This design was run with a modified .lib file in place of the original IHP SG13G2 PDK's. Gate delays, capacitances and power were changed (see the excerpt below), so these are not the results of the original IHP SG13G2. The PDK's .lef, .gds and wire RC files are unchanged.

==> config.mk <==
export PLATFORM = ihp-sg13g2
export DESIGN_NAME = pcie_lane_scheduler_flat
export DESIGN_NICKNAME = d
export VERILOG_FILES = /design/src/rtl/pcie_lane_scheduler_if.sv /design/src/rtl/pcie_lane_scheduler.sv /design/src/flat_wrapper.sv
export SDC_FILE = /design/constraint.sdc
export NUM_CORES = 1
export LEC_CHECK = 0
export BUFFER_PORTS_ARGS = -buffer_cell sg13g2_buf_2
export CAP_MARGIN = 20
export CELL_PAD_IN_SITES_DETAIL_PLACEMENT = 0
export CELL_PAD_IN_SITES_GLOBAL_PLACEMENT = 1
export CORE_UTILIZATION = 40
export DETAILED_ROUTE_END_ITERATION = 7
export LIB_FILES = /design/modified/sg13g2_stdcell_typ_1p20V_25C.lib
export MAX_ROUTING_LAYER = Metal4
export PLACE_DENSITY = 0.78
export SKIP_CTS_REPAIR_TIMING = 1
export SYNTH_ARGS = -nofsm -noshare
export SYNTH_HDL_FRONTEND = slang
export SYNTH_SLANG_ARGS = --single-unit
==> constraint.sdc <==
create_clock -name clk_i -period 2.15 [get_ports clk_i]
set_clock_uncertainty 0.05 [all_clocks]
set_input_delay 0.215 -clock clk_i [delete_from_list [all_inputs] [get_ports clk_i]]
set_output_delay 0.215 -clock clk_i [all_outputs]
set_load 0.01 [all_outputs]
==> src/rtl/pcie_lane_scheduler_if.sv <==
// Requester-side handshakes and serializer-side outputs of the lane scheduler.
interface pcie_lane_scheduler_if;
   logic       valid0;
   logic [7:0] data0;
   logic       ready0;
   logic       valid1;
   logic [7:0] data1;
   logic       ready1;
   logic [7:0] data_out;
   logic       k_out;
   logic       load;
   logic       valid_out;
   logic       link_up;

   modport master (
      output valid0, data0, valid1, data1,
      input  ready0, ready1, data_out, k_out, load, valid_out, link_up
   );

   modport slave (
      input  valid0, data0, valid1, data1,
      output ready0, ready1, data_out, k_out, load, valid_out, link_up
   );
endinterface

==> src/rtl/pcie_lane_scheduler.sv <==
// Shares one 8-bit serializer lane between two requesters: COM training, then
// round-robin bounded bursts separated by a COM slot, one symbol per 8 cycles.
module pcie_lane_scheduler #(
   parameter int unsigned TRAIN_SYMS = 4,
   parameter int unsigned MAX_BURST  = 4,
   parameter logic [7:0]  COM_SYM    = 8'hBC
) (
   input logic                   clk_i,
   input logic                   rst_ni,
   pcie_lane_scheduler_if.slave  lane
);

   localparam int unsigned CNT_W   = 3;
   localparam int unsigned TRAIN_W = $clog2(TRAIN_SYMS) + 1;
   localparam int unsigned BURST_W = $clog2(MAX_BURST) + 1;

   typedef enum logic [1:0] {
      ST_TRAIN = 2'd0,
      ST_IDLE  = 2'd1,
      ST_BURST = 2'd2
   } state_e;

   state_e               state_q, state_d;
   logic [CNT_W-1:0]     cnt_q;
   logic [TRAIN_W-1:0]   train_cnt_q, train_cnt_d;
   logic [BURST_W-1:0]   burst_cnt_q, burst_cnt_d;
   logic                 owner_q, owner_d;
   logic                 last_owner_q, last_owner_d;
   logic [7:0]           data_out_q, data_out_d;
   logic                 k_out_q, k_out_d;
   logic                 load_q;
   logic                 valid_out_q;
   logic                 link_up_q, link_up_d;
   logic                 ready0_c, ready1_c;

   logic slot_c;
   logic any_valid_c;
   logic grant_c;
   logic owner_valid_c;
   logic burst_more_c;
   logic train_last_c;

   assign slot_c        = (cnt_q == CNT_W'(7));
   assign any_valid_c   = lane.valid0 | lane.valid1;
   // Tie goes to whoever did not own the previous burst.
   assign grant_c       = (lane.valid0 & lane.valid1) ? ~last_owner_q : lane.valid1;
   assign owner_valid_c = owner_q ? lane.valid1 : lane.valid0;
   assign burst_more_c  = owner_valid_c && (burst_cnt_q < BURST_W'(MAX_BURST));
   assign train_last_c  = (train_cnt_q == TRAIN_W'(TRAIN_SYMS - 1));

   // State register
   always_ff @(posedge clk_i or negedge rst_ni) begin
      if (!rst_ni) begin
         state_q <= ST_TRAIN;
      end else begin
         state_q <= state_d;
      end
   end

   // Slot counter, datapath and output registers
   always_ff @(posedge clk_i or negedge rst_ni) begin
      if (!rst_ni) begin
         cnt_q        <= '0;
         train_cnt_q  <= '0;
         burst_cnt_q  <= '0;
         owner_q      <= 1'b0;
         last_owner_q <= 1'b1;
         data_out_q   <= 8'h00;
         k_out_q      <= 1'b0;
         load_q       <= 1'b0;
         valid_out_q  <= 1'b0;
         link_up_q    <= 1'b0;
      end else begin
         cnt_q        <= cnt_q + CNT_W'(1);
         train_cnt_q  <= train_cnt_d;
         burst_cnt_q  <= burst_cnt_d;
         owner_q      <= owner_d;
         last_owner_q <= last_owner_d;
         data_out_q   <= data_out_d;
         k_out_q      <= k_out_d;
         load_q       <= slot_c;
         valid_out_q  <= valid_out_q | slot_c;
         link_up_q    <= link_up_d;
      end
   end

   // Next-state logic, evaluated only at the slot decision cycle
   always_comb begin
      state_d = state_q;
      if (slot_c) begin
         case (state_q)
            ST_TRAIN: if (train_last_c)  state_d = ST_IDLE;
            ST_IDLE:  if (any_valid_c)   state_d = ST_BURST;
            ST_BURST: if (!burst_more_c) state_d = ST_IDLE;
            default:                     state_d = ST_TRAIN;
         endcase
      end
   end

   // Slot contents, take strobes and bookkeeping
   always_comb begin
      train_cnt_d  = train_cnt_q;
      burst_cnt_d  = burst_cnt_q;
      owner_d      = owner_q;
      last_owner_d = last_owner_q;
      data_out_d   = data_out_q;
      k_out_d      = k_out_q;
      link_up_d    = link_up_q;
      ready0_c     = 1'b0;
      ready1_c     = 1'b0;
      if (slot_c) begin
         case (state_q)
            ST_TRAIN: begin
               data_out_d = COM_SYM;
               k_out_d    = 1'b1;
               if (train_last_c) begin
                  link_up_d = 1'b1;
               end else begin
                  train_cnt_d = train_cnt_q + TRAIN_W'(1);
               end
            end
            ST_IDLE: begin
               if (any_valid_c) begin
                  owner_d     = grant_c;
                  burst_cnt_d = BURST_W'(1);
                  data_out_d  = grant_c ? lane.data1 : lane.data0;
                  k_out_d     = 1'b0;
                  ready0_c    = ~grant_c;
                  ready1_c    = grant_c;
               end else begin
                  data_out_d = COM_SYM;
                  k_out_d    = 1'b1;
               end
            end
            ST_BURST: begin
               if (burst_more_c) begin
                  burst_cnt_d = burst_cnt_q + BURST_W'(1);
                  data_out_d  = owner_q ? lane.data1 : lane.data0;
                  k_out_d     = 1'b0;
                  ready0_c    = ~owner_q;
                  ready1_c    = owner_q;
               end else begin
                  // Separator slot closes the burst.
                  data_out_d   = COM_SYM;
                  k_out_d      = 1'b1;
                  last_owner_d = owner_q;
               end
            end
            default: begin
               data_out_d = COM_SYM;
               k_out_d    = 1'b1;
            end
         endcase
      end
   end

   assign lane.ready0    = ready0_c;
   assign lane.ready1    = ready1_c;
   assign lane.data_out  = data_out_q;
   assign lane.k_out     = k_out_q;
   assign lane.load      = load_q;
   assign lane.valid_out = valid_out_q;
   assign lane.link_up   = link_up_q;

endmodule

==> src/flat_wrapper.sv <==
// flat-port wrapper written by rule: the top's interface ports become plain ports
module pcie_lane_scheduler_flat 
#(
   parameter int unsigned TRAIN_SYMS = 4,
   parameter int unsigned MAX_BURST  = 4,
   parameter logic [7:0]  COM_SYM    = 8'hBC
)
  (clk_i, rst_ni, lane_valid0, lane_data0, lane_valid1, lane_data1, lane_ready0, lane_ready1, lane_data_out, lane_k_out, lane_load, lane_valid_out, lane_link_up);
  pcie_lane_scheduler_if lane_i ();
  input logic clk_i;
  input logic rst_ni;
  input wire logic [$bits(lane_i.valid0)-1:0] lane_valid0;
  input wire logic [$bits(lane_i.data0)-1:0] lane_data0;
  input wire logic [$bits(lane_i.valid1)-1:0] lane_valid1;
  input wire logic [$bits(lane_i.data1)-1:0] lane_data1;
  output wire logic [$bits(lane_i.ready0)-1:0] lane_ready0;
  output wire logic [$bits(lane_i.ready1)-1:0] lane_ready1;
  output wire logic [$bits(lane_i.data_out)-1:0] lane_data_out;
  output wire logic [$bits(lane_i.k_out)-1:0] lane_k_out;
  output wire logic [$bits(lane_i.load)-1:0] lane_load;
  output wire logic [$bits(lane_i.valid_out)-1:0] lane_valid_out;
  output wire logic [$bits(lane_i.link_up)-1:0] lane_link_up;
  assign lane_i.valid0 = lane_valid0;
  assign lane_i.data0 = lane_data0;
  assign lane_i.valid1 = lane_valid1;
  assign lane_i.data1 = lane_data1;
  assign lane_ready0 = lane_i.ready0;
  assign lane_ready1 = lane_i.ready1;
  assign lane_data_out = lane_i.data_out;
  assign lane_k_out = lane_i.k_out;
  assign lane_load = lane_i.load;
  assign lane_valid_out = lane_i.valid_out;
  assign lane_link_up = lane_i.link_up;
  pcie_lane_scheduler #(.TRAIN_SYMS(TRAIN_SYMS), .MAX_BURST(MAX_BURST), .COM_SYM(COM_SYM)) u_core (.clk_i(clk_i), .rst_ni(rst_ni), .lane(lane_i));
endmodule
==> ihp-sg13g2_excerpts/config.mk <==
# Excerpt of ihp-sg13g2/config.mk
# The design's config.mk overrides what is set with ?=.
export DONT_USE_CELLS += \
sg13g2_lgcp_1 \
sg13g2_sighold \
sg13g2_slgcp_1 \
sg13g2_dfrbp_2
export CORE_MARGIN ?= 17.5
export PLACE_DENSITY ?= 0.65
export MIN_ROUTING_LAYER    ?= Metal2
export MAX_ROUTING_LAYER    ?= Metal5
==> ihp-sg13g2_excerpts/tech.lef <==
# Excerpt of ihp-sg13g2/lef/sg13g2_tech.lef
LAYER Metal1
  TYPE ROUTING ;
  DIRECTION HORIZONTAL ;
  PITCH 0.42 ;
  WIDTH 0.16 ;
END Metal1
LAYER Metal2
  TYPE ROUTING ;
  DIRECTION VERTICAL ;
  PITCH 0.48 ;
  WIDTH 0.20 ;
END Metal2
LAYER Metal3
  TYPE ROUTING ;
  DIRECTION HORIZONTAL ;
  PITCH 0.42 ;
  WIDTH 0.20 ;
END Metal3
LAYER Metal4
  TYPE ROUTING ;
  DIRECTION VERTICAL ;
  PITCH 0.48 ;
  WIDTH 0.20 ;
END Metal4
LAYER Metal5
  TYPE ROUTING ;
  DIRECTION HORIZONTAL ;
  PITCH 0.42 ;
  WIDTH 0.20 ;
END Metal5
# Excerpt of ihp-sg13g2/lef/sg13g2_stdcell.lef
SITE CoreSite
  CLASS CORE ;
  SIZE 0.48 BY 3.78 ;
END CoreSite
==> ihp-sg13g2_excerpts/setRC.tcl <==
# Excerpt of ihp-sg13g2/setRC.tcl
# kohm/um and pF/um, for estimates until the routed wires are extracted.
set_layer_rc -layer Metal2 -resistance 2.53519E-03 -capacitance 1.69121E-04
set_layer_rc -layer Metal3 -resistance 1.54329E-03 -capacitance 1.82832E-04
set_layer_rc -layer Metal4 -resistance 6.31424E-04 -capacitance 1.66454E-04
set_layer_rc -layer Metal5 -resistance 6.84051E-04 -capacitance 8.57431E-05
set_wire_rc -signal -resistance 2.07259E-03 -capacitance 1.73072E-04
set_wire_rc -clock -resistance 2.48603E-03 -capacitance 1.44812E-04
==> ihp-sg13g2_excerpts/modified/cells.lib <==
/* modified .lib: these are not the original PDK's values */
/* Excerpt of the modified library that the flow read. Cells: for some kinds of gate, the type with
   the most total area after synthesis (run 1). Some cells of the worst setup path after layout (run
   1) are included. Some of that path's arcs have their delay table, with only the index points near
   the path's slews and loads. Where several tables fit an arc's edges, the slowest sets its delay;
   tables that set no delay on this path are left out. Further tables are examples, with their first
   few index points only. Everything else is left out. */
/* /design/modified/sg13g2_stdcell_typ_1p20V_25C.lib (modified) */
library (sg13g2_stdcell_typ_1p20V_25C) {
  delay_model : table_lookup;
  capacitive_load_unit (1,pf);
  leakage_power_unit : "1pW";
  time_unit : "1ns";
  voltage_unit : "1V";
  input_threshold_pct_fall : 50;
  input_threshold_pct_rise : 50;
  nom_voltage : 1.2;
  output_threshold_pct_fall : 50;
  output_threshold_pct_rise : 50;
  slew_lower_threshold_pct_fall : 20;
  slew_lower_threshold_pct_rise : 20;
  slew_upper_threshold_pct_fall : 80;
  slew_upper_threshold_pct_rise : 80;
  power_lut_template (POWER_7x7ds1) {
    variable_1 : input_transition_time;
    variable_2 : total_output_net_capacitance;
  }
  lu_table_template (TIMING_DELAY_7x7ds1) {
    variable_1 : input_net_transition;
    variable_2 : total_output_net_capacitance;
  }
  power_lut_template (passive_POWER_7x1ds1) {
    variable_1 : input_transition_time;
  }
  cell (sg13g2_a21oi_2) {
    area : 14.5152;
    pin (Y) {
      direction : "output";
      function : "!((A1*A2)+B1)";
      timing () {
        related_pin : "B1";
        timing_sense : negative_unate;
        timing_type : combinational;
        when : "(A1 * !A2)";
        cell_rise (TIMING_DELAY_7x7ds1) {
          index_1 ("0.0186, 0.0966, 0.174");
          index_2 ("0.001, 0.0468");
          values ( \
            "0.0313554, 0.138214", \
            "0.0515224, 0.165699", \
            "0.0633117, 0.192141" \
          );
        }
      }
    }
    pin (A1) {
      direction : "input";
      capacitance : 0.00773134;
    }
    pin (A2) {
      direction : "input";
      capacitance : 0.00808677;
    }
    pin (B1) {
      direction : "input";
      capacitance : 0.00750135;
    }
  }
  cell (sg13g2_a221oi_1) {
    area : 14.5152;
    cell_leakage_power : 214.684;
    pin (Y) {
      direction : "output";
      function : "!((A1*A2)+(B1*B2)+C1)";
    }
    pin (A1) {
      direction : "input";
      capacitance : 0.00394551;
    }
    pin (A2) {
      direction : "input";
      capacitance : 0.00399329;
    }
    pin (B1) {
      direction : "input";
      capacitance : 0.00388962;
    }
    pin (B2) {
      direction : "input";
      capacitance : 0.00401738;
    }
    pin (C1) {
      direction : "input";
      capacitance : 0.00379835;
    }
  }
  cell (sg13g2_and2_1) {
    area : 9.072;
    cell_leakage_power : 138.986;
    pin (X) {
      direction : "output";
      function : "(A*B)";
      timing () {
        related_pin : "A";
        timing_sense : positive_unate;
        timing_type : combinational;
        cell_rise (TIMING_DELAY_7x7ds1) {
          index_1 ("0.0186, 0.0966, 0.174");
          index_2 ("0.001, 0.0234, 0.039");
          values ( \
            "0.0470712, 0.0959082, 0.126937", \
            "0.0699259, 0.119454, 0.150429", \
            "0.0849238, 0.135038, 0.166174" \
          );
        }
      }
    }
    pin (A) {
      direction : "input";
      capacitance : 0.0033816;
    }
    pin (B) {
      direction : "input";
      capacitance : 0.00337304;
    }
  }
  cell (sg13g2_buf_1) {
    area : 7.2576;
    pin (X) {
      direction : "output";
      function : "A";
      timing () {
        related_pin : "A";
        timing_sense : positive_unate;
        timing_type : combinational;
        cell_fall (TIMING_DELAY_7x7ds1) {
          index_1 ("0.3294, 0.6408");
          index_2 ("0.0234, 0.039, 0.0648");
          values ( \
            "0.190697, 0.224961, 0.281465", \
            "0.232527, 0.266825, 0.323194" \
          );
        }
      }
    }
    pin (A) {
      direction : "input";
      capacitance : 0.00316875;
    }
  }
  cell (sg13g2_buf_16) {
    area : 45.36;
    cell_leakage_power : 1482.37;
    pin (X) {
      direction : "output";
      function : "A";
    }
    pin (A) {
      direction : "input";
      capacitance : 0.0238699;
    }
  }
  cell (sg13g2_buf_2) {
    area : 9.072;
    pin (X) {
      direction : "output";
      function : "A";
      timing () {
        related_pin : "A";
        timing_sense : positive_unate;
        timing_type : combinational;
        cell_rise (TIMING_DELAY_7x7ds1) {
          index_1 ("0.0186, 0.0966");
          index_2 ("0.001, 0.0468");
          values ( \
            "0.0549469, 0.123678", \
            "0.0916382, 0.161429" \
          );
        }
      }
    }
    pin (A) {
      direction : "input";
      capacitance : 0.00366696;
    }
  }
  cell (sg13g2_dfrbpq_1) {
    area : 48.9888;
    cell_leakage_power : 510.516;
    pin (Q) {
      direction : "output";
      function : "IQ";
      timing () {
        related_pin : "CLK";
        timing_sense : non_unate;
        timing_type : rising_edge;
        cell_rise (TIMING_DELAY_7x7ds1) {
          index_1 ("0.0186, 0.0966");
          index_2 ("0.001, 0.0234, 0.039");
          values ( \
            "0.103166, 0.146227, 0.174816", \
            "0.127963, 0.171403, 0.200068" \
          );
        }
      }
    }
    pin (CLK) {
      direction : "input";
      capacitance : 0.00276968;
      internal_power () {
        rise_power (passive_POWER_7x1ds1) {
          index_1 ("0.0186, 0.0966");
          values ( \
            "0.00773276, 0.00746235" \
          );
        }
      }
    }
    pin (D) {
      direction : "input";
      capacitance : 0.00141962;
    }
    pin (RESET_B) {
      direction : "input";
      capacitance : 0.00508666;
    }
    ff (IQ,IQN) {
      clear : "RESET_B'";
      clocked_on : "CLK";
      next_state : "D";
    }
  }
  cell (sg13g2_inv_1) {
    area : 5.4432;
    cell_leakage_power : 88.2045;
    pin (Y) {
      direction : "output";
      function : "!(A)";
      timing () {
        related_pin : "A";
        timing_sense : negative_unate;
        timing_type : combinational;
        cell_rise (TIMING_DELAY_7x7ds1) {
          index_1 ("0.0186, 0.0966, 0.174");
          index_2 ("0.001, 0.0234, 0.039");
          values ( \
            "0.0207703, 0.0857459, 0.129418", \
            "0.0402317, 0.128653, 0.174065", \
            "0.0499539, 0.16264, 0.213349" \
          );
        }
      }
      internal_power () {
        related_pin : "A";
        rise_power (POWER_7x7ds1) {
          index_1 ("0.0186, 0.0966, 0.174");
          index_2 ("0.001, 0.0234, 0.039");
          values ( \
            "0.00132098, 0.0016987, 0.00169351", \
            "0.00132059, 0.00148844, 0.00155513", \
            "0.00148022, 0.00143998, 0.00148027" \
          );
        }
      }
    }
    pin (A) {
      direction : "input";
      capacitance : 0.00335492;
    }
  }
  cell (sg13g2_mux2_1) {
    area : 18.144;
    cell_leakage_power : 421.24;
    pin (X) {
      direction : "output";
      function : "(!S*A0)+(S*A1)";
      timing () {
        related_pin : "A0";
        timing_sense : positive_unate;
        timing_type : combinational;
        cell_rise (TIMING_DELAY_7x7ds1) {
          index_1 ("0.0186, 0.0966, 0.174");
          index_2 ("0.001, 0.0234, 0.039");
          values ( \
            "0.0482127, 0.0913093, 0.118398", \
            "0.0698852, 0.113185, 0.140333", \
            "0.0846331, 0.128478, 0.155713" \
          );
        }
      }
    }
    pin (A0) {
      direction : "input";
      capacitance : 0.00419863;
    }
    pin (A1) {
      direction : "input";
      capacitance : 0.00435576;
    }
    pin (S) {
      direction : "input";
      capacitance : 0.00762597;
    }
  }
  cell (sg13g2_nand2_1) {
    area : 7.2576;
    cell_leakage_power : 83.683;
    pin (Y) {
      direction : "output";
      function : "!(A*B)";
      internal_power () {
        related_pin : "B";
        rise_power (POWER_7x7ds1) {
          index_1 ("0.0186, 0.0966");
          index_2 ("0.001, 0.0234");
          values ( \
            "0.00178388, 0.0019188", \
            "0.00164437, 0.00179431" \
          );
        }
      }
    }
    pin (A) {
      direction : "input";
      capacitance : 0.00323224;
    }
    pin (B) {
      direction : "input";
      capacitance : 0.00333549;
    }
  }
  cell (sg13g2_nand3_1) {
    area : 9.072;
    pin (Y) {
      direction : "output";
      function : "!(A*B*C)";
      timing () {
        related_pin : "B";
        timing_sense : negative_unate;
        timing_type : combinational;
        cell_fall (TIMING_DELAY_7x7ds1) {
          index_1 ("0.0186, 0.0966");
          index_2 ("0.039, 0.0648, 0.108");
          values ( \
            "0.225315, 0.348327, 0.55393", \
            "0.253228, 0.376385, 0.582396" \
          );
        }
      }
    }
    pin (A) {
      direction : "input";
      capacitance : 0.00322534;
    }
    pin (B) {
      direction : "input";
      capacitance : 0.00337063;
    }
    pin (C) {
      direction : "input";
      capacitance : 0.00333667;
    }
  }
  cell (sg13g2_nor2_1) {
    area : 7.2576;
    cell_leakage_power : 154.238;
    pin (Y) {
      direction : "output";
      function : "!(A+B)";
      timing () {
        related_pin : "A";
        timing_sense : negative_unate;
        timing_type : combinational;
        cell_rise (TIMING_DELAY_7x7ds1) {
          index_1 ("0.0186, 0.0966");
          index_2 ("0.001, 0.0234, 0.039");
          values ( \
            "0.0310414, 0.127959, 0.194395", \
            "0.0485518, 0.15099, 0.21765" \
          );
        }
      }
    }
    pin (A) {
      direction : "input";
      capacitance : 0.00374004;
    }
    pin (B) {
      direction : "input";
      capacitance : 0.00359044;
    }
  }
  cell (sg13g2_o21ai_1) {
    area : 9.072;
    cell_leakage_power : 178.562;
    pin (Y) {
      direction : "output";
      function : "!((A1+A2)*B1)";
      timing () {
        related_pin : "A1";
        timing_sense : negative_unate;
        timing_type : combinational;
        cell_rise (TIMING_DELAY_7x7ds1) {
          index_1 ("0.0186, 0.0966, 0.174");
          index_2 ("0.001, 0.0234, 0.039");
          values ( \
            "0.0621626, 0.207973, 0.307815", \
            "0.0886739, 0.23811, 0.338215", \
            "0.105912, 0.263901, 0.364373" \
          );
        }
      }
    }
    pin (A1) {
      direction : "input";
      capacitance : 0.00482132;
    }
    pin (A2) {
      direction : "input";
      capacitance : 0.00477706;
    }
    pin (B1) {
      direction : "input";
      capacitance : 0.00458977;
    }
  }
  cell (sg13g2_or2_1) {
    area : 9.072;
    cell_leakage_power : 201.066;
    pin (X) {
      direction : "output";
      function : "(A+B)";
      timing () {
        related_pin : "A";
        timing_sense : positive_unate;
        timing_type : combinational;
        cell_rise (TIMING_DELAY_7x7ds1) {
          index_1 ("0.0186, 0.0966, 0.174");
          index_2 ("0.001, 0.0234, 0.039");
          values ( \
            "0.042275, 0.0917557, 0.124331", \
            "0.0701478, 0.120021, 0.152636", \
            "0.0881227, 0.138648, 0.171232" \
          );
        }
      }
    }
    pin (A) {
      direction : "input";
      capacitance : 0.00251812;
    }
    pin (B) {
      direction : "input";
      capacitance : 0.00234306;
    }
  }
  cell (sg13g2_xnor2_1) {
    area : 14.5152;
    cell_leakage_power : 210.348;
    pin (Y) {
      direction : "output";
      function : "!(A^B)";
      timing () {
        related_pin : "A";
        timing_sense : non_unate;
        timing_type : combinational;
        cell_rise (TIMING_DELAY_7x7ds1) {
          index_1 ("0.0186, 0.0966, 0.174");
          index_2 ("0.001, 0.0234, 0.039");
          values ( \
            "0.0342695, 0.117441, 0.174099", \
            "0.0516208, 0.137707, 0.194594", \
            "0.0623997, 0.155211, 0.212589" \
          );
        }
      }
    }
    pin (A) {
      direction : "input";
      capacitance : 0.0062964;
    }
    pin (B) {
      direction : "input";
      capacitance : 0.00569891;
    }
  }
}
# results with the modified .lib
# ---- After elaboration in Yosys (flattened, before gate mapping)
# Cells that the tools add are included.
dict set report classes {
  magnitude_cmp 1
  addsub 3
  n_mul 0
  muxes 25
  n_div 0
  eq_ne 8
  bitwise_logic 8
  shift 0
  n_reduce_logical 9
}
# cell count
set ops {}
lappend ops {{2-to-1 mux 8 bit} 4}
lappend ops {{one-hot mux 8 bit (2 select lines)} 1}
lappend ops {{AND reduction 3 bit} 4}
lappend ops {{2-to-1 mux 1 bit} 10}
lappend ops {{adder 3 x 1 -> 3 bit, second input constant} 3}
lappend ops {{AND reduction 4 bit} 2}
lappend ops {{2-to-1 mux 2 bit} 3}
lappend ops {{2-to-1 mux 3 bit} 2}
lappend ops {{inequality test 2 x 1 -> 1 bit, second input constant} 3}
lappend ops {{one-hot mux 1 bit (2 select lines)} 3}
lappend ops {{one-hot mux 2 bit (3 select lines)} 1}
lappend ops {{one-hot mux 3 bit (2 select lines)} 1}
lappend ops {{inverter 1 bit} 5}
lappend ops {{== test 3 x 2 -> 1 bit, second input constant} 1}
lappend ops {{== test 3 bit, second input constant} 1}
lappend ops {{< comparator 3 bit, second input constant} 1}
lappend ops {{== test 2 x 1 -> 1 bit, second input constant} 1}
lappend ops {{== test 2 bit, second input constant} 1}
lappend ops {{logical NOT 2 bit} 1}
lappend ops {{inequality test 2 bit, second input constant} 1}
lappend ops {{bitwise OR 1 bit} 2}
lappend ops {{nonzero test 2 bit} 1}
lappend ops {{bitwise AND 1 bit} 1}
lappend ops {{logical AND 1 bit} 1}
dict set report word_totals {
  regBits 25
  mem_bits_ro 0
  n_memories 0
  latch_bits 0
  inputBits 20
  ramBits 0
  elab_cells 65
}

# ---- Depth between registers and ports, before layout
# Gate-level depths: netlist (run 1).
dict set report logic_depth {
  ltp_word 6
  ltp_mapped 7
  ltp_nobuf 6
}

# ---- Worst setup path before layout (run 1)
# OpenSTA, ideal clock, no wires.
dict set report synth_path {
  path_type {register to output}
  from {register u_core.state_q[0]}
  to {output port lane_ready1}
  n_path_buf 0
  path_slack_ps 1341
  path_stages_with_launch 4
  t_arrival_ps 544
  cell_sequence {dfrbpq_1 > nor2b_2 > nand3_1 > a21oi_2}
}
dict set report synth_via {
  elab_chain_len 3
}
# element line
set synth_lines {}
lappend synth_lines {{start: declaration} pcie_lane_scheduler.sv:23} ;# state_e state_q, state_d;
lappend synth_lines {{start signal: assignment} pcie_lane_scheduler.sv:56} ;# state_q <= state_d;
lappend synth_lines {{== test 2 bit or == test 2 x 1 -> 1 bit (tied branches)} pcie_lane_scheduler.sv:112} ;# case (state_q)
lappend synth_lines {{one-hot mux 1 bit (2 select lines) *} pcie_lane_scheduler.sv:112}
lappend synth_lines {{2-to-1 mux 1 bit *} pcie_lane_scheduler.sv:111} ;# if (slot_c) begin
lappend synth_lines {{end: declaration} flat_wrapper.sv:17} ;# output wire logic [$bits(lane_i.ready1)-1:0] lane_ready1;
# Mark *: on every way between the ends. The rest lies on a longest branch, timed or not.

# ---- Final worst setup path (run 1)
dict set report layout_path {
  from {register u_core.cnt_q[0]}
  to {output port lane_ready0}
}
dict set report layout_via {
  elab_chain_len 2
}
# element line
set layout_lines {}
lappend layout_lines {{start: declaration} pcie_lane_scheduler.sv:24} ;# logic [CNT_W-1:0] cnt_q;
lappend layout_lines {{start signal: assignment} pcie_lane_scheduler.sv:74} ;# cnt_q <= cnt_q + CNT_W'(1);
lappend layout_lines {{== test 3 bit} pcie_lane_scheduler.sv:43} ;# assign slot_c = (cnt_q == CNT_W'(7));
lappend layout_lines {{2-to-1 mux 1 bit} pcie_lane_scheduler.sv:111}
lappend layout_lines {{end: declaration} flat_wrapper.sv:16} ;# output wire logic [$bits(lane_i.ready0)-1:0] lane_ready0;
# Every way passes these cells.

# ---- Cells and area after synthesis (run 1), for the excerpt's cell types
# cell count area_um2
set synth_cell_usage {}
lappend synth_cell_usage {dfrbpq_1 25 1224.7}
lappend synth_cell_usage {nand2_1 18 130.6}
lappend synth_cell_usage {inv_1 14 76.2}
lappend synth_cell_usage {a221oi_1 5 72.6}
lappend synth_cell_usage {mux2_1 4 72.6}
lappend synth_cell_usage {nor2_1 9 65.3}
lappend synth_cell_usage {o21ai_1 6 54.4}
lappend synth_cell_usage {buf_16 1 45.4}
lappend synth_cell_usage {nand3_1 4 36.3}
lappend synth_cell_usage {a21oi_2 2 29.0}
lappend synth_cell_usage {or2_1 2 18.1}
lappend synth_cell_usage {xnor2_1 1 14.5}
lappend synth_cell_usage {and2_1 1 9.1}
lappend synth_cell_usage {{types not in the excerpt (15)} 29 333.7}
lappend synth_cell_usage {{all cells} 121 2182.5}

# ---- Worst setup path after layout (run 1), arc by arc
# With extracted wires. A load is pins plus wire; the timer also models wire resistance, so a delay can differ from the table's value at that load.
dict set report layout_path_start {
  path_type {register to output}
  launch_clock_arrival_ns 0.1984
}
# cell arc edges wire_delay_in_ns input_transition_ns fanout load_cap_pF cell_delay_ns t_out_ns
set layout_path_arcs {}
lappend layout_path_arcs {dfrbpq_1 {CLK to Q} {rise to rise} 0.0000 0.0465 4 0.0208 0.1501 0.3485}
lappend layout_path_arcs {nand3_1 {B to Y} {rise to fall} 0.0002 0.0606 6 0.0556 0.3192 0.6680}
lappend layout_path_arcs {buf_1 {A to X} {fall to fall} 0.0005 0.3730 8 0.0453 0.2441 0.9126}
lappend layout_path_arcs {a21oi_2 {B1 to Y} {fall to rise} 0.0005 0.1441 2 0.0104 0.0840 0.9971}
lappend layout_path_arcs {buf_2 {A to X} {rise to rise} 0.0002 0.0664 1 0.0135 0.0963 1.0935}
dict set report layout_capture {
  t_arrival_ns 1.0937
  required_time_ns 1.8850
  path_slack_ns 0.7913
}

# results with the modified .lib
==> impl_metrics.py, run 1 <==
metrics = {
    "place": {
        "dpl_cell_area_mm2": 0.002488,
        "place_congestion": 0.7240,
        "portBuffers": 33,
        "dp_hpwl_um": 3199,
    },
    "hold_path": {
        "hold_depth": 3,
        "hp-start": "lane_data0[0]",
        "min_path_type": "input pin to flop",
    },
    "setup_path": {
        "path_cells": "nand3_1 -> buf_1 -> a21oi_2 -> buf_2",
        "worst_ep_arrival_time_ns": 1.09,
        "rr_startpoint": "u_core.cnt_q[0]",
        "crit_path_start": "u_core.cnt_q[0]",
        "cp-end-kind": "primary output",
        "critPathMaxFanout": 8,
        "crit_type": "flop to primary output",
        "cp_slowest_cell": "nand3_1",
        "cp-start-kind": "flop",
        "r2r_slack_ns": 0.93,
        "max_stage_delay_ns": 0.32,
        "ff2ff_path_depth": 6,
        "cp-endpoint": "lane_ready0",
        "reg2reg_to": "u_core.lane.data_out[6]",
        "critPathRequiredTime_ns": 1.88,
    },
    "global_routing": {
        "grt_pass1_vias": 1049,
        "grt_max_degree": 9,
        "antenna_found_initial": 0,
        "grt_usage": 0.06892,
        "grt_overflow_total": 0,
        "grt_pass1_wl_um": 6487,
    },
    "sta": {
        "worstMarginPinSlew_ns": 0.3730,
        "drv_fanout": 0,
        "setup_violations": 0,
        "clock.fmax_ghz": 0.7360,
        "fin_crit_sh": 0.6320,
        "slew_headroom": 0.8513,
        "rsz0062_at_grt": "no",
        "totalNegativeSetupSlack_ns": 0,
        "post-route-min-period_ns": 1.359,
        "final-hold-violation-count": 0,
        "timing.final.max_slew_violations": 0,
    },
    "cts": {
        "clk_pin_slew_ns": 0.05,
        "cts_tree": "done",
        "htree_levels": 2,
        "cts.sink_count": 25,
        "clk_latency_ns": 0.20,
        "cts_root_buf": "buf_4",
        "clk_path_buf_depth": 2,
        "numCtsBuffers": 5,
    },
    "pwr": {
        "clkPwrFrac": 0.244,
        "power_frac_comb": 0.105,
        "p_seq_frac": 0.651,
        "p_int_mw": 0.5390,
        "max-vdd-ir-drop_mv": 2.481,
        "power_switching_mw": 0.1709,
        "p_leak_nw": 231.0,
        "p_sw_frac": 0.2407,
        "p_per_area_mw_per_mm2": 275.1,
    },
    "die": {
        "io_pins": 34,
        "die_x_um": 108.9,
        "core.rowCount": 19,
        "n_tap_cell": 0,
        "start_util": 0.4138,
        "fp.dieH_um": 108.9,
        "coreArea_mm2": 0.005274,
        "die_area_mm2": 0.01185,
    },
    "synth": {
        "syn_nets": 141,
        "synth_cell_types": 28,
        "ys.flop_type": "dfrbpq_1",
        "syn-cell-area_mm2": 0.002183,
        "yosysMostFrequentCell": "dfrbpq_1",
        "ys_seq_elements": 25,
        "syn_inst": 121,
        "synth_common_cells": "dfrbpq_1 (25), nand2_1 (18), inv_1 (14)",
        "synthTopCellsByArea": "dfrbpq_1 (56%), nand2_1 (6.0%), inv_1 (3.5%)",
        "seq_area_frac_synth": 0.5611,
        "syn_avg_cell_area_um2": 18.04,
        "yosys.area.top_type": "dfrbpq_1",
        "yosysWarnings": 1,
        "synth_top_area_frac": 0.5611,
    },
    "detailed_routing": {
        "first_pass_iters": 4,
        "viasPerCell": 5.639,
        "detail-route-antenna-nets": 0,
        "wirelength_um": 3986,
        "drc": 0,
        "wl_per_cell_um": 23.59,
        "first_iter_violations": 49,
        "via_count": 953,
    },
    "layout": {
        "antenna_cells": 0,
        "area_growth_pct": 18.29,
        "drive_above_1_share": 0.2722,
        "final_area_mm2": 0.002582,
        "post-route-util": 0.4895,
        "fin_nets": 188,
    },
    "job": {
        "cap_violations": 0,
    },
    "outcome": {
        "status": "complete, no violations",
    },
}
## worst max-delay path, delay by kind of cell (launching register included)
kind,cells,cell delay (ns)
buffers and inverters,2,0.34
flip-flops,1,0.15
AND/OR/NAND/NOR,1,0.32
AO/OA/AOI/OAI,1,0.08
## layer usage
metal   global-route usage  routed length [um]
Metal5                   -                   0
Metal4                   0                  14
Metal3             0.07727                1719
Metal2              0.1265                2252
## placed cells by master, fill, tap and decap left out, drive strengths merged
| cell type | n |
|---|---|
| xnor2 | 1 |
| xor2 | 1 |
| inv | 15 |
| nor3 | 4 |
| nor4 | 2 |
| mux2 | 4 |
| a22oi | 5 |
| a221oi | 5 |
| nand2 | 19 |
| or2 | 2 |
| nand2b | 5 |
| a21o | 1 |
| nor2 | 9 |
| o21ai | 6 |
| nor2b | 2 |
| buf | 50 |
| a21oi | 6 |
| and2 | 1 |
| dfrbpq | 25 |
| nand3 | 4 |
| nand4 | 2 |
## cell families (layout without fill, tap and decap cells)
logic type      Yosys count  in the layout  synth area share
simple gates             50             50            0.2028
flops                    25             25            0.5611
compound gates           23             23            0.1188
buf+inv                  17             65           0.07066
mux                       4              4           0.03325
xor+xnor                  2              2           0.01330
## layout make-up
| cell class | count | area (um^2) |
|---|---|---|
| Multi-Input combinational cell | 79 | 803.8 |
| Fill cell | 319 | 2693 |
| Clock buffer | 8 | 94.35 |
| Timing Repair Buffer | 42 | 364.7 |
| Sequential cell | 25 | 1225 |
| Inverter | 15 | 94.35 |
## power groups by stage
stage	clock (mW)	sequential [mW]	combinational [mW]
3_3_place_gp	0	0.467	0.0739
5_1_grt	0.195	0.464	0.0833
2_1_floorplan	0	0.471	0.0340
4_1_cts	0.177	0.463	0.0754
6_report	0.173	0.462	0.0747
3_5_place_dp	0	0.468	0.0749
## worst min path at each step
stage / slack (ns) / end
5_1_grt: 0.09 / u_core.lane.data_out[0]
3_3_place_gp: 0.13 / u_core.cnt_q[1]
2_1_floorplan: 0.12 / u_core.cnt_q[2]
3_5_place_dp: 0.14 / u_core.cnt_q[1]
6_report: 0.10 / u_core.lane.data_out[0]
4_1_cts: 0.09 / u_core.lane.data_out[0]
## stage by stage
stage               power, mW  cells  worst slack [ns]  hold WS, ns
global placement       0.5410    161             1.001       0.1308
floorplan              0.5051    121             1.341       0.1173
detailed placement     0.5426    161            0.9285       0.1369
global route           0.7430    169            0.6953      0.08591
CTS                    0.7155    169            0.7779      0.09430
finish                 0.7102    169            0.7913       0.1002
## state kept, by name, summed over array words and instances (netlist names), 2 cells and up
name / count
u_core.cnt_q: 3
u_core.state_q: 2
u_core.lane.data_out: 8
u_core.train_cnt_q: 3
u_core.burst_cnt_q: 3
Note: power is estimated with default switching activity, not from simulation.
==> inputs of run 2 (changes only) <==
- ABC_AREA: default -> 1
- CORE_UTILIZATION: 40 -> 37
- clock period: 2.15 -> 1.1 ns (I/O delays scaled with it)
# results with the modified .lib
==> run 2 against run 1 <==
Critical path type unchanged. Synthesized area increased by 4.3%. Combinational power rose by 100%. Sequential power rose by 93%. Final cell count increased by 19%. Hold slack worse by 0.090 ns. Register-to-register slack worse by 0.79 ns.
==> impl_metrics.py, run 2 <==
metrics = {
    "cts": {
        "clk_path_buf_depth": 2,
        "clk_pin_slew_ns": 0.05,
        "cts_tree": "done",
        "cts.sink_count": 25,
        "cts_root_buf": "buf_4",
        "clk_latency_ns": 0.20,
        "htree_levels": 2,
        "numCtsBuffers": 5,
    },
    "synth": {
        "synth_common_cells": "nand2_1 (35), dfrbpq_1 (25), nor2_1 (24)",
        "yosys.area.top_type": "dfrbpq_1",
        "yosysMostFrequentCell": "nand2_1",
        "synthTopCellsByArea": "dfrbpq_1 (54%), nand2_1 (11%), nor2_1 (7.6%)",
        "synth_cell_types": 21,
        "ys_seq_elements": 25,
        "yosysWarnings": 1,
        "syn-cell-area_mm2": 0.002277,
        "seq_area_frac_synth": 0.5378,
        "syn_avg_cell_area_um2": 14.88,
        "syn_inst": 153,
        "ys.flop_type": "dfrbpq_1",
        "synth_top_area_frac": 0.5378,
        "syn_nets": 173,
    },
    "detailed_routing": {
        "wirelength_um": 4360,
        "viasPerCell": 5.408,
        "wl_per_cell_um": 21.69,
        "via_count": 1087,
        "detail-route-antenna-nets": 0,
        "first_pass_iters": 4,
        "drc": 0,
        "first_iter_violations": 98,
    },
    "pwr": {
        "clkPwrFrac": 0.247,
        "p_leak_nw": 265.0,
        "p_int_mw": 1.045,
        "power_switching_mw": 0.3397,
        "p_seq_frac": 0.644,
        "p_per_area_mw_per_mm2": 504.5,
        "max-vdd-ir-drop_mv": 3.727,
        "p_sw_frac": 0.2453,
        "power_frac_comb": 0.110,
    },
    "global_routing": {
        "grt_max_degree": 9,
        "grt_pass1_vias": 1142,
        "grt_usage": 0.06931,
        "antenna_found_initial": 0,
        "grt_pass1_wl_um": 7041,
        "grt_overflow_total": 0,
    },
    "place": {
        "dp_hpwl_um": 3487,
        "place_congestion": 0.6356,
        "portBuffers": 33,
        "place_ws_ns": 0.1443,
        "dpl.cell_count": 191,
    },
    "sta": {
        "timing.final.max_slew_violations": 0,
        "rsz0062_at_grt": "no",
        "clock.fmax_ghz": 0.9966,
        "drv_fanout": 0,
        "worstMarginPinSlew_ns": 0.2209,
        "fin_crit_sh": 0.9122,
        "final-hold-violation-count": 0,
        "post-route-min-period_ns": 1.003,
        "slew_headroom": 0.9119,
        "setup_violations": 0,
        "holdWs_ns": 0.009964,
        "layout_setup_ws_ns": 0.09658,
    },
    "outcome": {
        "status": "complete, no violations",
    },
    "setup_path": {
        "critPathMaxFanout": 7,
        "crit_type": "flop to primary output",
        "cp-end-kind": "primary output",
        "cp-start-kind": "flop",
        "critPathRequiredTime_ns": 0.94,
        "worst_ep_arrival_time_ns": 0.84,
    },
    "die": {
        "n_tap_cell": 0,
        "die_area_mm2": 0.01287,
        "core.rowCount": 20,
        "start_util": 0.3873,
        "io_pins": 34,
        "die_x_um": 113.5,
        "coreArea_mm2": 0.005879,
        "fp.dieH_um": 113.5,
    },
    "layout": {
        "largest_register_ff_count": 8,
        "regArea_mm2": 0.001227,
        "nFillCells": 372,
        "antenna_cells": 0,
        "fin_nets": 220,
        "instances_no_fill": 201,
        "mostFrequentLayoutCells": "nand2_1 (33), buf_2 (33), dfrbpq_1 (24)",
        "multiInputGateArea_um2": 945.3,
        "area_growth_pct": 20.56,
        "drive_above_1_share": 0.2537,
    },
    "hold_path": {
        "min_path_type": "input pin to flop",
    },
    "job": {
        "cap_violations": 0,
    },
}
## run 2: changes by cell type after synthesis, sizes merged, moves of 2 or more
cell    previous run  this run
nand3              4        17
mux2               4         0
nand2             19        39
o21ai              6         1
nor2               9        25
a22oi              5         0
nor4               2         0
nand4              2         0
a221oi             5         0
nor3               4         8
## run 2: critical path, stage by stage (launching register included)
cell and delay, ns:
dfrbpq_1 0.14, inv_2 0.06, nand2_1 0.04, nor2_1 0.08
nand2_1 0.07, nand2_2 0.07, nand2_2 0.06, inv_1 0.04
buf_2 0.08
## run 2: through the flow
stage / power (mW) / util / instance area, um^2 / setup TNS [ns]
6_report: 1.385 / 0.4670 / 2745 / 0
5_1_grt: 1.461 / 0.4670 / 2745 / 0
4_1_cts: 1.392 / 0.4577 / 2691 / -0.01872
2_1_floorplan: 0.9713 / - / 2277 / 0
3_5_place_dp: 1.046 / 0.4417 / 2596 / 0
3_3_place_gp: 1.040 / 0.4417 / 2596 / 0
## run 2: final cells by class
type / instances / share of cell area
timing repair buffer: 43 / 0.1421
multi-input combinational: 110 / 0.3443
inverter: 15 / 0.03239
clock buffer: 8 / 0.03437
sequential: 25 / 0.4468
## run 2: power groups by stage
stage | Combinational (mW) | Sequential [mW] | Clock, mW
6_report | 0.152 | 0.892 | 0.342
5_1_grt | 0.173 | 0.895 | 0.392
4_1_cts | 0.148 | 0.889 | 0.355
3_5_place_dp | 0.146 | 0.900 | 0
3_3_place_gp | 0.143 | 0.897 | 0
2_1_floorplan | 0.0724 | 0.899 | 0
## run 2: kinds of logic after synthesis
| group | after synthesis | share of synthesized area |
|---|---|---|
| AO/OA/AOI/OAI | 8 | 0.03347 |
| XOR/XNOR | 3 | 0.01912 |
| buffers and inverters | 18 | 0.05498 |
| flip-flops | 25 | 0.5378 |
| AND/OR/NAND/NOR | 99 | 0.3546 |
## run 2: final timing paths
kind	from	end	cells past startpoint	slack [ns]
min	lane_data0[7]	u_core.lane.data_out[7]	3	0.01
max	u_core.state_q[1]	lane_ready0	8	0.1
min in group asynchronous	rst_ni	u_core.lane.data_out[5]	2	0.37
max in group asynchronous	rst_ni	u_core.lane.data_out[6]	3	0.37
max reg2reg	u_core.cnt_q[0]	u_core.train_cnt_q[1]	6	0.14
min reg2reg	u_core.cnt_q[0]	u_core.cnt_q[1]	1	0.14
## run 2: layer usage
| layer | GRT usage | wire length, um |
|---|---|---|
| Metal2 | 0.1288 | 2446 |
| Metal3 | 0.07681 | 1859 |
| Metal4 | 0 | 55 |
| Metal5 | - | 0 |
==> inputs of run 3 (changes only) <==
- CELL_PAD_IN_SITES_DETAIL_PLACEMENT: 0 -> default
- CELL_PAD_IN_SITES_GLOBAL_PLACEMENT: 1 -> default
- CORE_MARGIN: default -> 18
- CORE_UTILIZATION: 37 -> 40
- GPL_TIMING_DRIVEN: default -> 0
- PLACE_DENSITY: 0.78 -> 0.67
# results with the modified .lib
==> run 3 against run 2 <==
Global-route usage increased by 0.51 points. Die area down 3.5%. Largest cell class unchanged. Largest power group unchanged. Total power decreased by 0.40%.
==> impl_metrics.py, run 3 (synthesis gave the netlist of run 2 again) <==
metrics = {
    "outcome": {
        "status": "complete, no violations",
    },
    "pwr": {
        "power_switching_mw": 0.3343,
        "p_int_mw": 1.045,
        "p_sw_frac": 0.2423,
        "finalPower_mw": 1.380,
        "max-vdd-ir-drop_mv": 2.973,
        "p_per_area_mw_per_mm2": 485.2,
        "power_frac_comb": 0.108,
        "clkPwrFrac": 0.243,
        "p_seq_frac": 0.648,
        "p_leak_nw": 219.5,
    },
    "cts": {
        "numCtsBuffers": 5,
        "clk_pin_slew_ns": 0.05,
        "htree_levels": 2,
        "cts.sink_count": 25,
        "cts_tree": "done",
        "clk_path_buf_depth": 2,
        "cts_root_buf": "buf_4",
        "clk_latency_ns": 0.20,
    },
    "global_routing": {
        "antenna_found_initial": 0,
        "grt_max_degree": 9,
        "grt_usage": 0.07443,
        "grt_overflow_total": 0,
        "grt_pass1_vias": 1176,
        "grt_pass1_wl_um": 7293,
    },
    "layout": {
        "final_area_mm2": 0.002843,
        "fin_nets": 228,
        "mostFrequentLayoutCells": "buf_2 (34), nand2_1 (34), nor2_1 (23)",
        "instances_no_fill": 209,
        "area_growth_pct": 24.86,
        "drive_above_1_share": 0.2679,
        "largest_register_ff_count": 8,
        "nFillCells": 325,
        "antenna_cells": 0,
    },
    "detailed_routing": {
        "viasPerCell": 5.440,
        "first_pass_iters": 4,
        "dr_wl_metal3_um": 1860,
        "first_iter_violations": 110,
        "drc": 0,
        "routed.top_layer": "Metal4",
        "drt-metal2-wl_um": 2597,
        "wl_per_cell_um": 22.11,
        "wirelength_um": 4621,
        "detail-route-antenna-nets": 0,
        "metal4_length_um": 163,
        "via_count": 1137,
    },
    "sta": {
        "timing.final.max_slew_violations": 0,
        "final-hold-violation-count": 0,
        "setup_violations": 0,
        "fin_crit_sh": 0.9295,
        "drv_fanout": 0,
        "worstMarginPinSlew_ns": 0.2304,
        "slew_headroom": 0.9081,
        "post-route-min-period_ns": 1.022,
        "clock.fmax_ghz": 0.9781,
        "rsz0062_at_grt": "no",
        "holdWs_ns": 0.01273,
    },
    "place": {
        "dpl_cell_area_mm2": 0.002627,
        "portBuffers": 33,
        "dp_hpwl_um": 3544,
        "place_congestion": 0.6127,
        "dpl.cell_count": 193,
    },
    "setup_path": {
        "ff2ff_path_depth": 8,
        "cp_slowest_cell": "dfrbpq_2",
        "cp-start-kind": "flop",
        "critPathMaxFanout": 8,
        "crit_type": "flop to primary output",
        "critPathRequiredTime_ns": 0.94,
        "worst_ep_arrival_time_ns": 0.86,
        "cp-end-kind": "primary output",
        "r2r_slack_ns": 0.19,
        "cp_common_cell": "buf_8",
        "rr_startpoint": "u_core.cnt_q[1]",
        "reg2reg_to": "u_core.lane.data_out[4]",
        "max_stage_delay_ns": 0.14,
        "path_cells": "nand3_1 -> buf_4 -> buf_8 -> inv_8 -> buf_8 -> nand2_2 -> inv_1 -> buf_2",
    },
    "die": {
        "fp.dieH_um": 111.5,
        "coreArea_mm2": 0.005378,
        "io_pins": 34,
        "die_area_mm2": 0.01242,
        "core.rowCount": 19,
        "die_x_um": 111.5,
        "n_tap_cell": 0,
        "start_util": 0.4234,
    },
    "hold_path": {
        "hold_depth": 3,
        "hp-start": "lane_data1[5]",
        "min_path_type": "input pin to flop",
        "min_to": "u_core.lane.data_out[5]",
    },
    "job": {
        "cap_violations": 0,
    },
}
run 3: changes by cell type in the layout (fill, tap and decap cells not counted):
cell           previous run  this run
buf_1                    11        16
nand2_1                  33        34
buf_2                    33        34
buf_4                     5         6
inv_8                     0         1
nand2_2                   6         5
dfrbpq_2                  1         3
inv_4                     1         0
buf_8                     0         2
dlygate4sd3_1             2         1
dfrbpq_1                 24        22
run 3: power by group through the flow:
| stage | clock network [mW] | registers [mW] | logic, mW |
|---|---|---|---|
| 2_1_floorplan | 0 | 0.899 | 0.0724 |
| 3_3_place_gp | 0 | 0.897 | 0.137 |
| 3_5_place_dp | 0 | 0.900 | 0.143 |
| 4_1_cts | 0.349 | 0.890 | 0.145 |
| 5_1_grt | 0.388 | 0.897 | 0.171 |
| 6_report | 0.336 | 0.895 | 0.149 |
run 3: worst max-delay path by stage:
stage             endpoint         startpoint  slack (ns)  cells after the start
6_report       lane_ready1    u_core.cnt_q[1]        0.08                      8
5_1_grt        lane_ready1    u_core.cnt_q[0]       0.003                      8
3_3_place_gp   lane_ready0  u_core.state_q[1]        0.22                      7
4_1_cts        lane_ready1    u_core.cnt_q[0]       -0.36                      9
3_5_place_dp   lane_ready1    u_core.cnt_q[0]       -0.13                      9
2_1_floorplan  lane_ready1    u_core.cnt_q[0]        0.37                      6
run 3: critical path: cells and delay by family, from the launching register on:
family	cells	cell delay, ns
buffers and inverters	6	0.42
DFF	1	0.14
and+or+nand+nor	2	0.13
run 3: routing by layer:
metal / up-vias / GRT usage
Metal1: 610 / -
Metal2: 495 / 0.1394
Metal3: 32 / 0.07974
Metal4: 0 / 0.002343
Metal5: - / -
run 3: area by class of cell:
class / count / area, um^2 / area share
buffer: 2 / 23.59 / 0.008296
clock buffer: 8 / 94.35 / 0.03318
inverter: 15 / 96.16 / 0.03382
multi-input combinational: 110 / 941.7 / 0.3312
sequential: 25 / 1230 / 0.4327
timing repair buffer: 49 / 457.2 / 0.1608
run 3: per-stage QoR:
stage                       util  setup TNS (ns)  setup slack [ns]
after floorplan                -               0            0.3723
after global placement    0.4791               0            0.2206
after detailed placement  0.4885         -0.5627           -0.1336
after CTS                 0.5061          -1.132           -0.3562
after global routing      0.5287               0          0.002776
final                     0.5287               0           0.07758
